**src/rtl/fetch_pc_gen.sv**
```systemverilog
// Fetch-stage PC generator.
// Drives the fetch PC into the bimodal predictor and steers the next PC from
// the same-cycle prediction. Every accepted fetch is remembered in a small
// in-flight queue until execute resolves it. A resolution that disagrees with
// the stored prediction redirects fetch on the following cycle.
module fetch_pc_gen #(
    parameter logic [63:0] RESET_PC = 64'h0000_0000_0000_0100,
    parameter int          QDEPTH   = 4
) (
    input  logic        clk_i,
    input  logic        rstn_i,
    input  logic        fetch_ready_i,
    input  logic        bimodal_predict_taken_i,
    input  logic [63:0] bimodal_predict_addr_i,
    input  logic        exec_valid_i,
    input  logic        exec_is_branch_i,
    input  logic        exec_taken_i,
    input  logic [63:0] exec_target_i,
    input  logic        flush_i,
    input  logic [63:0] flush_addr_i,
    output logic [63:0] pc_fetch_o,
    output logic        fetch_valid_o,
    output logic [63:0] pc_execution_o,
    output logic        is_branch_EX_o,
    output logic        branch_taken_result_exec_o,
    output logic [63:0] branch_addr_result_exec_o,
    output logic        mispredict_o,
    output logic        underflow_err_o
);

    localparam int PW = $clog2(QDEPTH);
    localparam int CW = PW + 1;

    // In-flight prediction storage: fetch PC, predicted direction, predicted target
    logic [63:0] q_pc     [QDEPTH];
    logic        q_taken  [QDEPTH];
    logic [63:0] q_target [QDEPTH];

    logic [PW-1:0] rd_ptr;
    logic [PW-1:0] wr_ptr;
    logic [CW-1:0] count;

    logic [63:0] pc_q;
    logic        mispredict_q;
    logic        underflow_q;

    logic [63:0] head_pc;
    logic        head_taken;
    logic [63:0] head_target;
    logic        not_empty;
    logic        resolve;
    logic        wrong_pred;
    logic        mispredict_now;
    logic [63:0] correct_pc;
    logic        fetch_valid;
    logic        accept;
    logic [63:0] predicted_pc;

    // Resolution check against the oldest in-flight prediction, plus fetch acceptance
    always_comb begin
        head_pc     = q_pc[rd_ptr];
        head_taken  = q_taken[rd_ptr];
        head_target = q_target[rd_ptr];
        not_empty   = (count != '0);
        resolve     = exec_valid_i & not_empty;

        // A non-branch always falls through; a taken branch goes to its resolved target
        if (exec_is_branch_i && exec_taken_i) begin
            correct_pc = exec_target_i;
        end else begin
            correct_pc = head_pc + 64'd4;
        end

        // Non-branches are wrong only if predicted taken; branches also compare targets when both taken
        if (exec_is_branch_i) begin
            wrong_pred = (head_taken != exec_taken_i) |
                         (head_taken & exec_taken_i & (head_target != exec_target_i));
        end else begin
            wrong_pred = head_taken;
        end

        mispredict_now = resolve & wrong_pred;
        fetch_valid    = (count < CW'(QDEPTH)) & ~flush_i & ~mispredict_now;
        accept         = fetch_valid & fetch_ready_i;
        predicted_pc   = bimodal_predict_taken_i ? bimodal_predict_addr_i : (pc_q + 64'd4);
    end

    // PC, queue bookkeeping and status flags; flush beats mispredict beats normal flow
    always_ff @(posedge clk_i or negedge rstn_i) begin
        if (!rstn_i) begin
            pc_q         <= RESET_PC;
            rd_ptr       <= '0;
            wr_ptr       <= '0;
            count        <= '0;
            mispredict_q <= 1'b0;
            underflow_q  <= 1'b0;
        end else begin
            if (exec_valid_i && !not_empty) begin
                underflow_q <= 1'b1;
            end

            if (flush_i) begin
                pc_q         <= flush_addr_i;
                rd_ptr       <= '0;
                wr_ptr       <= '0;
                count        <= '0;
                mispredict_q <= 1'b0;
            end else if (mispredict_now) begin
                pc_q         <= correct_pc;
                rd_ptr       <= '0;
                wr_ptr       <= '0;
                count        <= '0;
                mispredict_q <= 1'b1;
            end else begin
                mispredict_q <= 1'b0;
                if (accept) begin
                    pc_q   <= predicted_pc;
                    wr_ptr <= wr_ptr + PW'(1);
                end
                if (resolve) begin
                    rd_ptr <= rd_ptr + PW'(1);
                end
                if (accept && !resolve) begin
                    count <= count + CW'(1);
                end else if (!accept && resolve) begin
                    count <= count - CW'(1);
                end
            end
        end
    end

    // Queue payload needs no reset: entries are only read while count says they are live
    always_ff @(posedge clk_i) begin
        if (accept) begin
            q_pc[wr_ptr]     <= pc_q;
            q_taken[wr_ptr]  <= bimodal_predict_taken_i;
            q_target[wr_ptr] <= bimodal_predict_addr_i;
        end
    end

    assign pc_fetch_o                 = pc_q;
    assign fetch_valid_o              = fetch_valid;
    assign pc_execution_o             = not_empty ? head_pc : 64'd0;
    assign is_branch_EX_o             = exec_valid_i & exec_is_branch_i;
    assign branch_taken_result_exec_o = exec_taken_i;
    assign branch_addr_result_exec_o  = exec_target_i;
    assign mispredict_o               = mispredict_q;
    assign underflow_err_o            = underflow_q;

endmodule

```
**config.mk**
```make
export PLATFORM = ihp-sg13g2
export DESIGN_NAME = fetch_pc_gen
export DESIGN_NICKNAME = d
export VERILOG_FILES = /design/src/rtl/fetch_pc_gen.sv
export SDC_FILE = /design/constraint.sdc
export NUM_CORES = 1
export LEC_CHECK = 0
export ABC_AREA = 1
export BUFFER_PORTS_ARGS = -buffer_cell sg13g2_buf_2
export CAP_MARGIN = 20
export CORE_UTILIZATION = 64
export DETAILED_ROUTE_END_ITERATION = 8
export PLACE_DENSITY = 0.94
export SLEW_MARGIN = 40
export SYNTH_ARGS = -nofsm -noshare
export SYNTH_HDL_FRONTEND = slang
export SYNTH_SLANG_ARGS = --single-unit
```
**constraint.sdc**
```tcl
create_clock -name clk_i -period 6.9 [get_ports clk_i]
set_input_delay 1.035 -clock clk_i [delete_from_list [all_inputs] [get_ports clk_i]]
set_output_delay 1.035 -clock clk_i [all_outputs]
set_load 0.005 [all_outputs]
```
==> results of run 1 <==
-- Yosys cell counts (2+ instances only) --
library cell | n | area share (%)
nor3_1 | 43 | 0.66
nand2_1 | 989 | 12
a21oi_1 | 347 | 5.3
buf_1 | 256 | 3.1
nor2b_1 | 19 | 0.29
nand4_1 | 41 | 0.75
dfrbpq_1 | 589 | 49
nor4_1 | 19 | 0.35
nor2_2 | 10 | 0.18
nor3_2 | 9 | 0.25
nand3b_1 | 5 | 0.11
a22oi_1 | 54 | 0.99
and3_1 | 4 | 0.086
nor2_1 | 237 | 2.9
buf_8 | 8 | 0.32
buf_2 | 85 | 1.3
inv_2 | 4 | 0.049
inv_1 | 396 | 3.6
xnor2_1 | 32 | 0.78
nor2b_2 | 3 | 0.064
xor2_1 | 19 | 0.46
and2_1 | 10 | 0.15
a221oi_1 | 29 | 0.71
nand2_2 | 7 | 0.13
nor4_2 | 2 | 0.073
o21ai_1 | 783 | 12
nand2b_1 | 29 | 0.44
nand3_1 | 136 | 2.1
buf_4 | 39 | 0.95
a21o_1 | 49 | 1.0
-- kinds of logic (layout without fill, tap and decap cells) --
kind of cell	count (synthesis)	count (layout)	share of synthesized area (%)
AND/OR/NAND/NOR	1566	1566	20.7
AO/OA/AOI/OAI	1263	1263	20.0
buffers and inverters	789	1288	9.40
flip-flops	589	589	48.6
XOR/XNOR	51	51	1.25
other	1	516	0.0122
multiplexers	1	1	0.0306
-- cell type report --
type / count / area [um2]
clock buffer: 98 / 4420
fill: 3569 / 21300
inverter: 401 / 2200
multi-input combinational: 2881 / 24900
sequential: 589 / 28900
tie: 516 / 3740
timing repair buffer: 789 / 6440
-- cell usage in the layout, fill, tap and decap left out, types with 97 or more instances in the layout --
cell type,count
o21ai_1,783
buf_16,97
dfrbpq_1,589
buf_2,396
nand2_1,989
nand3_1,136
tiehi,516
inv_1,396
nor2_1,237
a21oi_1,347
buf_1,393
-- worst paths after layout --
kind,endpoint,slack [ps],depth (start not counted)
worst max-delay path,q_pc[3][5]$_DFFE_PP_,1560,28
worst min-delay path,q_pc[2][55]$_DFFE_PP_,290,2
worst max register to register,q_pc[3][5]$_DFFE_PP_,1560,28
worst min register to register,q_pc[2][55]$_DFFE_PP_,290,2
max in group asynchronous,pc_fetch_o[6]$_DFFE_PN0P_,4480,6
min in group asynchronous,pc_fetch_o[50]$_DFFE_PN0P_,950,1
-- critical path, delay by kind of cell (launching register included) --
kind	cells	cell delay, ps
compound gates	3	350
xor+xnor	1	120
buf+inv	16	3040
flops	1	190
simple gates	8	1510
-- stage by stage --
stage	cell area, um2	utilization, %
final	70600	76.8
after global routing	70600	76.8
after CTS	70600	76.8
after detailed placement	66200	72.0
after global placement	66200	72.0
after floorplan	63100	-
-- metal layers --
layer | up-vias | global-route usage (%) | wire (um)
Metal5 | - | 0.336 | 2070
Metal3 | 3265 | 27.4 | 69900
Metal1 | 15900 | - | -
Metal4 | 215 | 5.96 | 29100
Metal2 | 16300 | 45.0 | 74100
-- where the power goes --
| part | switching [mW] | internal, mW |
|---|---|---|
| clock network | 1.08 | 2.05 |
| logic | 3.19 | 1.50 |
| registers | 0.603 | 6.46 |
| total | 4.87 | 10.0 |
-- registers in the layout, summed over array words and instances (netlist names) --
name             cells
q_pc               256
q_target           256
pc_fetch_o          64
q_taken              4
count                3
rd_ptr               2
wr_ptr               2
mispredict_o         1
underflow_err_o      1
==> impl_metrics.ini, run 1 <==
[status]
status = finished, violations left
failed_checks = fanout limit

[synth]
synthCells = 4260
ys_types = 37
synth_seq_area_share_pct = 48.6
avgSynthCellArea_um2 = 13.9
yosys_register_bits = 589
netlist_area_um2 = 59400
yosysWarnings = 1
synth_flop_cell = dfrbpq_1

[critical_path]
reg2reg_from = rd_ptr[0]$_DFFE_PN0P_
crit_start = rd_ptr[0]$_DFFE_PN0P_
worstPathArrival_ps = 5550
crit_top_cell = buf_1
crit_type = flop to flop
cp.required_ps = 7110
cpPeakStageDelay_ps = 280
crit_path_top_delay_cell = nor2b_1
path_max_fanout = 8
start_kind = flop
end_kind = flop

[timing]
grt_setup_unrepaired = no
setup_viol = 0
fin_ws_ps = 1560
hold_slack_ps = 286
worst_pin_slew_ps = 1160
drv_fanout = 1
post-route-period-util_pct = 77.3
relSlewSlack_pct = 53.7
fin_skew_ps = 17.6
setup_tns_ps = 0
timing.fmax_mhz = 187
finalHoldViolCount = 0
slew_viol_final = 0
post-route-min-period_ps = 5340

[floorplanning]
core_um2 = 91900
boundaryPins = 397
die_w_um = 340
die_area_um2 = 115000
die-height_um = 340
rows = 80
initial_core_util_pct = 64.6
tapCellCount = 0

[routing]
wl_um = 175000
post-route-drc-count = 0
drt-pass1-iter-count = 5
viasPerCell = 6.76
detail_route.wl_per_cell_um = 33.2
drt_iter0_drc = 3899
ant_nets = 0
vias = 35700

[hold_path]
hp-start = q_pc[2][55]$_DFFE_PP_
hp-class = flop to flop

[placement]
routabilityCongestion = 0.606
dpl.hpwl_um = 134000
placed_cells = 5176
dp_slack_ps = 1980
numPortBuffers = 396

[global_route]
antenna_found_initial = 0
grt.total_usage_pct = 19.1
grt_pass1_wl_um = 254000
grt_overflow = 0
grt_max_degree = 17
grt_pass1_vias = 32800

[clocking]
cts_setup_buffers = 0
postCtsResizedCells = 0
clkTransAtPathRegs_ps = 20
ctsRootBufferMaster = buf_16
cts_buffer_depth = 3
clock_latency_ps = 350
cts_tree = built
cts_buffers = 91
cts.sinks = 589
htreeDepth = 4
postCtsHoldBufs = 0

[final_layout]
drive_gt1_share_pct = 10.1
layout.cells.non_filler = 5274
diodes = 0
area_delta_synth_final_pct = 18.9
final_nets = 5469

[pwr]
power.density_nw_per_um2 = 211
power_mw = 14.9
peakVddDrop_uv = 8200
p_leak_nw = 1860

[run]
cap_violations = 0
Note: power is estimated with default switching activity, not from simulation.
==> run 2, diff against run 1 <==
--- a/config.mk
+++ b/config.mk
@@ -5,12 +5,12 @@
 export SDC_FILE = /design/constraint.sdc
 export NUM_CORES = 1
 export LEC_CHECK = 0
-export ABC_AREA = 1
+export ABC_AREA = 0
 export BUFFER_PORTS_ARGS = -buffer_cell sg13g2_buf_2
 export CAP_MARGIN = 20
-export CORE_UTILIZATION = 64
+export CORE_UTILIZATION = 59
 export DETAILED_ROUTE_END_ITERATION = 8
-export PLACE_DENSITY = 0.94
+export PLACE_DENSITY = 0.88
 export SLEW_MARGIN = 40
 export SYNTH_ARGS = -nofsm -noshare
 export SYNTH_HDL_FRONTEND = slang
==> constraint.sdc (replaced) <==
create_clock -name clk_i -period 5.1 [get_ports clk_i]
set_input_delay 0.765 -clock clk_i [delete_from_list [all_inputs] [get_ports clk_i]]
set_output_delay 0.765 -clock clk_i [all_outputs]
set_load 0.005 [all_outputs]
==> run 2 against run 1 <==
Compared with the run above:
- non-clock buffer count decreased by 119
- largest power group unchanged
- first-iteration DRC count down 39%
- combinational power rose by 7.7%
- the flow still finishes with violations (fanout limit)
- critical endpoint is now q_pc[1][20]$_DFFE_PP_
- sequential power grew 40%
- maximum frequency rose by 32%
- sequential cell count did not move
- via count is 28% lower
==> impl_metrics.ini, run 2 <==
[pwr]
power_frac_clock_pct = 22.0
pwr-share-seq_pct = 51.7
power_mw = 19.2
power_frac_comb_pct = 26.3
p_leak_nw = 2440
power.density_nw_per_um2 = 279
power_switching_mw = 4.83
p_int_mw = 14.3
peakVddDrop_uv = 6280
switching_share_pct = 25.2

[timing]
relSlewSlack_pct = 61.4
finalHoldViolCount = 0
post-route-period-util_pct = 79.5
fin_ws_ps = 1050
grt_setup_unrepaired = no
slew_viol_final = 0
setup_viol = 0
setup_tns_ps = 0
fin_skew_ps = 16.8
timing.fmax_mhz = 247
drv_fanout = 1
post-route-min-period_ps = 4050
worst_pin_slew_ps = 968

[placement]
dp_slack_ps = 1250
dpl.hpwl_um = 123000
numPortBuffers = 396
routabilityCongestion = 0.611

[critical_path]
crit_type = flop to flop
worstPathArrival_ps = 4270
cp.required_ps = 5320
crit_start = rd_ptr[1]$_DFFE_PN0P_
rr_worst_depth = 16
path_max_fanout = 8
cp-endpoint = q_pc[1][20]$_DFFE_PP_
start_kind = flop
r2r_setup_slack_ps = 1050
end_kind = flop
reg2reg_from = rd_ptr[1]$_DFFE_PN0P_
rr_endpoint = q_pc[1][20]$_DFFE_PP_

[floorplanning]
tapCellCount = 0
die_area_um2 = 124000
die-height_um = 352
die_w_um = 352
core_um2 = 99400
rows = 83
boundaryPins = 397
initial_core_util_pct = 59.7

[synth]
synthCells = 2940
netlist_area_um2 = 59300
yosys-top-cells-area = dfrbpq_1 49%, mux2_1 16%, mux4_1 6.9%, buf_1 3.5%, xnor2_1 2.9%
synth_common_cells = 589 x dfrbpq_1, 532 x mux2_1, 289 x buf_1, 169 x nand2_1, 162 x o21ai_1
synth_flop_cell = dfrbpq_1
synth_area_leader_cell = dfrbpq_1
yosysWarnings = 1
synth_seq_area_share_pct = 48.6
synthDominantCellAreaShare_pct = 48.6
yosys_register_bits = 589
avgSynthCellArea_um2 = 20.2
synthMostInstantiatedCell = dfrbpq_1
ys_types = 36

[status]
status = finished, violations left
failed_checks = fanout limit

[routing]
post-route-drc-count = 0
drt_iter0_drc = 2382
detail_route.wl_per_cell_um = 40.7
viasPerCell = 6.78
wl_um = 155000
route.metal3.wl_um = 74400
top_layer = Metal5
ant_nets = 0
wl_metal4_um = 12000
drt-pass1-iter-count = 7
wl_metal2_um = 66700
vias = 25800

[final_layout]
area_delta_synth_final_pct = 15.9
final_nets = 4000
drive_gt1_share_pct = 13.6
final_common_cell = dfrbpq_1
layout_common_cells = 589 x dfrbpq_1, 532 x mux2_1, 516 x tiehi

[clocking]
postCtsResizedCells = 0
postCtsHoldBufs = 0
clock_latency_ps = 340
cts_buffer_depth = 3
cts.sinks = 589
cts_buffers = 91
cts_tree = built
htreeDepth = 4
ctsRootBufferMaster = buf_16
cts_setup_buffers = 0
clkTransAtPathRegs_ps = 30

[global_route]
antenna_found_initial = 0
grt.total_usage_pct = 15.9
grt_pass1_vias = 25300
grt_pass1_wl_um = 217000
grt_max_degree = 17
grt_overflow = 0

[hold_path]
hp-class = flop to flop

[run]
cap_violations = 0
## run 2: cell types whose count changed in the layout (fill, tap and decap cells not counted), moves of 17 or more
cell and change:
a21o_1 -34, a21oi_1 -257, a221oi_1 +18, buf_1 -134
inv_1 -292, mux2_1 +531, mux4_1 +108, nand2_1 -820
nand3_1 -95, nor2_1 -77, nor2b_1 +58, o21ai_1 -621
xnor2_1 +87, xor2_1 +17
## run 2: layout make-up
type / count / area (um2)
Clock buffer: 98 / 4420
Multi-Input combinational cell: 1828 / 25600
Tie cell: 516 / 3740
Inverter: 104 / 566
Fill cell: 4152 / 30600
Timing Repair Buffer: 670 / 5620
Sequential cell: 589 / 28900
Antenna cell: 1 / 5.44
## run 2: worst min-delay path by stage
stage	to	depth (start not counted)	start	slack (ps)
after floorplan	q_pc[3][10]$_DFFE_PP_	2	q_pc[3][10]$_DFFE_PP_	260
after global placement	q_target[3][59]$_DFFE_PP_	2	q_target[3][59]$_DFFE_PP_	270
after detailed placement	q_target[3][19]$_DFFE_PP_	2	q_target[3][19]$_DFFE_PP_	280
after CTS	q_pc[3][35]$_DFFE_PP_	2	q_pc[3][35]$_DFFE_PP_	290
after global routing	underflow_err_o$_DFFE_PN0P_	1	underflow_err_o$_DFFE_PN0P_	300
final	q_pc[3][29]$_DFFE_PP_	2	q_pc[3][29]$_DFFE_PP_	280
## run 2: per-stage QoR
| step | hold WS [ps] | cells | area, um2 | util (%) |
|---|---|---|---|---|
| finish | 283 | 3806 | 68800 | 69.2 |
| global route | 297 | 3805 | 68800 | 69.2 |
| CTS | 285 | 3805 | 68800 | 69.2 |
| detailed placement | 278 | 3707 | 64400 | 64.8 |
| global placement | 273 | 3707 | 64400 | 64.8 |
| floorplan | 262 | 3455 | 63100 | - |
## run 2: power groups by stage
stage	clock, mW	sequential [mW]	combinational, mW
3_3_place_gp	0	9.83	4.73
2_1_floorplan	0	9.41	3.77
4_1_cts	4.19	9.87	4.93
5_1_grt	4.35	10.0	5.33
6_report	4.22	9.91	5.05
3_5_place_dp	0	9.89	4.85
## run 2: cells by family after synthesis
| family | count (synthesis) | share of synthesized area (%) |
|---|---|---|
| XOR/XNOR | 155 | 3.79 |
| buffers and inverters | 522 | 8.24 |
| flip-flops | 589 | 48.6 |
| multiplexers | 640 | 23.2 |
| AND/OR/NAND/NOR | 650 | 9.55 |
| other | 1 | 0.0122 |
| AO/OA/AOI/OAI | 383 | 6.59 |
## run 2: worst max-delay path, stage by stage (launching register included)
cell	delay (ps)
dfrbpq_1	250
buf_2	180
buf_1	220
buf_1	230
buf_1	210
mux4_1	200
xnor2_1	260
nand4_1	230
nor4_1	200
and4_1	190
a21oi_1	120
or2_1	220
nor3_1	500
buf_4	290
buf_2	170
buf_1	220
mux2_1	210
## run 2: routing by layer
metal   up-vias  global-route usage (%)
Metal2    12100                    34.8
Metal3     1582                    27.4
Metal4      134                    1.36
Metal5        -                   0.450
Metal1    12000                       -
==> run 3, diff against run 2 <==
--- a/config.mk
+++ b/config.mk
@@ -5,12 +5,12 @@
 export SDC_FILE = /design/constraint.sdc
 export NUM_CORES = 1
 export LEC_CHECK = 0
-export ABC_AREA = 0
+export ABC_AREA = 1
 export BUFFER_PORTS_ARGS = -buffer_cell sg13g2_buf_2
 export CAP_MARGIN = 20
-export CORE_UTILIZATION = 59
+export CORE_UTILIZATION = 53
 export DETAILED_ROUTE_END_ITERATION = 8
-export PLACE_DENSITY = 0.88
+export PLACE_DENSITY = 0.84
 export SLEW_MARGIN = 40
 export SYNTH_ARGS = -nofsm -noshare
 export SYNTH_HDL_FRONTEND = slang
==> constraint.sdc (replaced) <==
create_clock -name clk_i -period 3.7 [get_ports clk_i]
set_input_delay 0.555 -clock clk_i [delete_from_list [all_inputs] [get_ports clk_i]]
set_output_delay 0.555 -clock clk_i [all_outputs]
set_load 0.005 [all_outputs]
==> run 3 against run 2 <==
Compared with the run above:
- the run still ends with fanout limit unresolved
- first-iteration DRC count up 35%
- worst setup slack worse by 890 ps
- clock power up 38%
- clock-buffer cell count unchanged
- combinational power up 73%
- clock skew up 9.6 ps
- sequential share of layout area down 1.6 points
- worst hold slack better by 0.89 ps
- global-route usage up 0.27 points
- routed wire length up 13%
- largest power group unchanged
==> impl_metrics.ini, run 3 (synthesis gave the netlist of run 1 again) <==
[routing]
post-route-drc-count = 0
viasPerCell = 6.34
drt_iter0_drc = 3218
detail_route.wl_per_cell_um = 32.6
vias = 34000
drt-pass1-iter-count = 5
ant_nets = 0
wl_um = 175000

[pwr]
power_mw = 27.7
p_leak_nw = 2890
power_frac_comb_pct = 31.6
switching_share_pct = 32.2
power.density_nw_per_um2 = 387
pwr-share-seq_pct = 47.3
p_int_mw = 18.8
power_frac_clock_pct = 21.1
power_switching_mw = 8.92
peakVddDrop_uv = 12700

[timing]
finalHoldViolCount = 0
post-route-period-util_pct = 95.9
relSlewSlack_pct = 77.1
worst_pin_slew_ps = 574
hold_slack_ps = 284
setup_viol = 0
post-route-min-period_ps = 3550
timing.fmax_mhz = 282
slew_viol_final = 0
drv_fanout = 1
fin_skew_ps = 26.4
setup_tns_ps = 0

[clocking]
cts_buffer_depth = 3
htreeDepth = 4
clock_latency_ps = 360
clkTransAtPathRegs_ps = 30
postCtsHoldBufs = 0
cts_buffers = 91
ctsRootBufferMaster = buf_16
cts_tree = built
cts.sinks = 589

[floorplanning]
die-height_um = 370
die_area_um2 = 137000
core_um2 = 111000
rows = 88
die_w_um = 370
boundaryPins = 397
initial_core_util_pct = 53.4
tapCellCount = 0

[critical_path]
crit_start = rd_ptr[0]$_DFFE_PN0P_
path_max_fanout = 8
rr_worst_depth = 24
worstPathArrival_ps = 3740
rr_endpoint = q_target[2][39]$_DFFE_PP_
start_kind = flop
reg2reg_from = rd_ptr[0]$_DFFE_PN0P_
crit_path_top_delay_cell = dfrbpq_2
path_depth = 24
cp-endpoint = q_target[2][39]$_DFFE_PP_
cpPeakStageDelay_ps = 250
cp_num_buf_inv = 9
end_kind = flop
r2r_setup_slack_ps = 150
worstPathCellList = buf_8, buf_8, buf_2, buf_1, a21oi_1, o21ai_1, nand2_1, a221oi_1, nand4_1, nor2_1, nand4_1, nor4_1, nand4_1, nand2_1, nand2_1, inv_1, nand2_1, nor2b_1, buf_2, nand3_1, buf_2, buf_2, buf_1, o21ai_1
crit_type = flop to flop
cp.required_ps = 3890
path_delay_family = simple AND/OR/NAND/NOR gates

[final_layout]
final_common_cell = nand2_1
seq_area_um2 = 28900
utilization_pct = 64.5
multi_input_area_um2 = 25000
layout_common_cells = 987 x nand2_1, 783 x o21ai_1, 587 x dfrbpq_1
area_delta_synth_final_pct = 20.7
final_nets = 5553
diodes = 0
drive_gt1_share_pct = 11.7
fill_cells = 5617

[global_route]
top_usage_layer = Metal2
use_metal2_pct = 36.2
grt_pass1_vias = 31500
grt.total_usage_pct = 16.1
use_metal4_pct = 2.12
antenna_found_initial = 0
grt_overflow = 0
grt_pass1_wl_um = 248000
grt_max_degree = 17
use_metal3_pct = 26.5

[placement]
routabilityCongestion = 0.629
numPortBuffers = 396
dpl.hpwl_um = 141000

[status]
status = finished, violations left
failed_checks = fanout limit

[hold_path]
hold_depth = 2
hp-start = q_pc[2][12]$_DFFE_PP_
hp-class = flop to flop

[run]
cap_violations = 0
## run 3: changes by cell type in the layout (fill, tap and decap cells not counted), sizes merged, moves of 95 or more
cell,change
nand3,+95
buf,+203
nand2,+827
mux2,-531
a21oi,+257
mux4,-108
o21ai,+621
inv,+297
## run 3: timing repair
action                                  CTS  global route
endpoints found under the setup margin   12           552
pin swaps                                 1            15
setup buffers                             1            17
resized for setup                         3            42
## run 3: metal layers
layer / up-vias / wire [um]
Metal1: 16100 / -
Metal4: 157 / 18100
Metal3: 2278 / 78400
Metal2: 15500 / 75100
Metal5: - / 3040
## run 3: tightest hold or removal path, cell delays in order, from the launching register on
cell and delay [ps]:
dfrbpq_1 170, nand2_1 40, o21ai_1 40
## run 3: cell type report
class | instances | share of cell area (%)
clock buffers | 98 | 6.18
inverters | 401 | 3.07
multi-input cells | 2881 | 34.9
flip-flops and latches | 589 | 40.3
tie cells | 516 | 5.23
repair buffers | 873 | 10.3
## run 3: worst min path at each step
stage,slack [ps],end
5_1_grt,300,q_target[1][34]$_DFFE_PP_
6_report,280,q_pc[2][12]$_DFFE_PP_
4_1_cts,290,q_target[3][61]$_DFFE_PP_
2_1_floorplan,270,q_target[3][61]$_DFFE_PP_
3_3_place_gp,280,q_pc[1][49]$_DFFE_PP_
3_5_place_dp,280,q_pc[1][18]$_DFFE_PP_
## run 3: per-stage QoR
step           area [um2]  setup WS (ps)  cells
2_1_floorplan       63100           1060   4775
3_3_place_gp        66900            128   5242
3_5_place_dp        66900           61.7   5242
4_1_cts             71300           27.7   5341
5_1_grt             71600          -40.5   5358
6_report            71600            151   5358
## run 3: power groups by stage
stage	clock network, mW	registers [mW]	logic [mW]
final	5.84	13.1	8.76
after CTS	5.79	13.1	8.48
after detailed placement	0	13.1	8.38
after floorplan	0	12.7	5.51
after global routing	6.02	13.3	9.56
after global placement	0	13.1	8.14
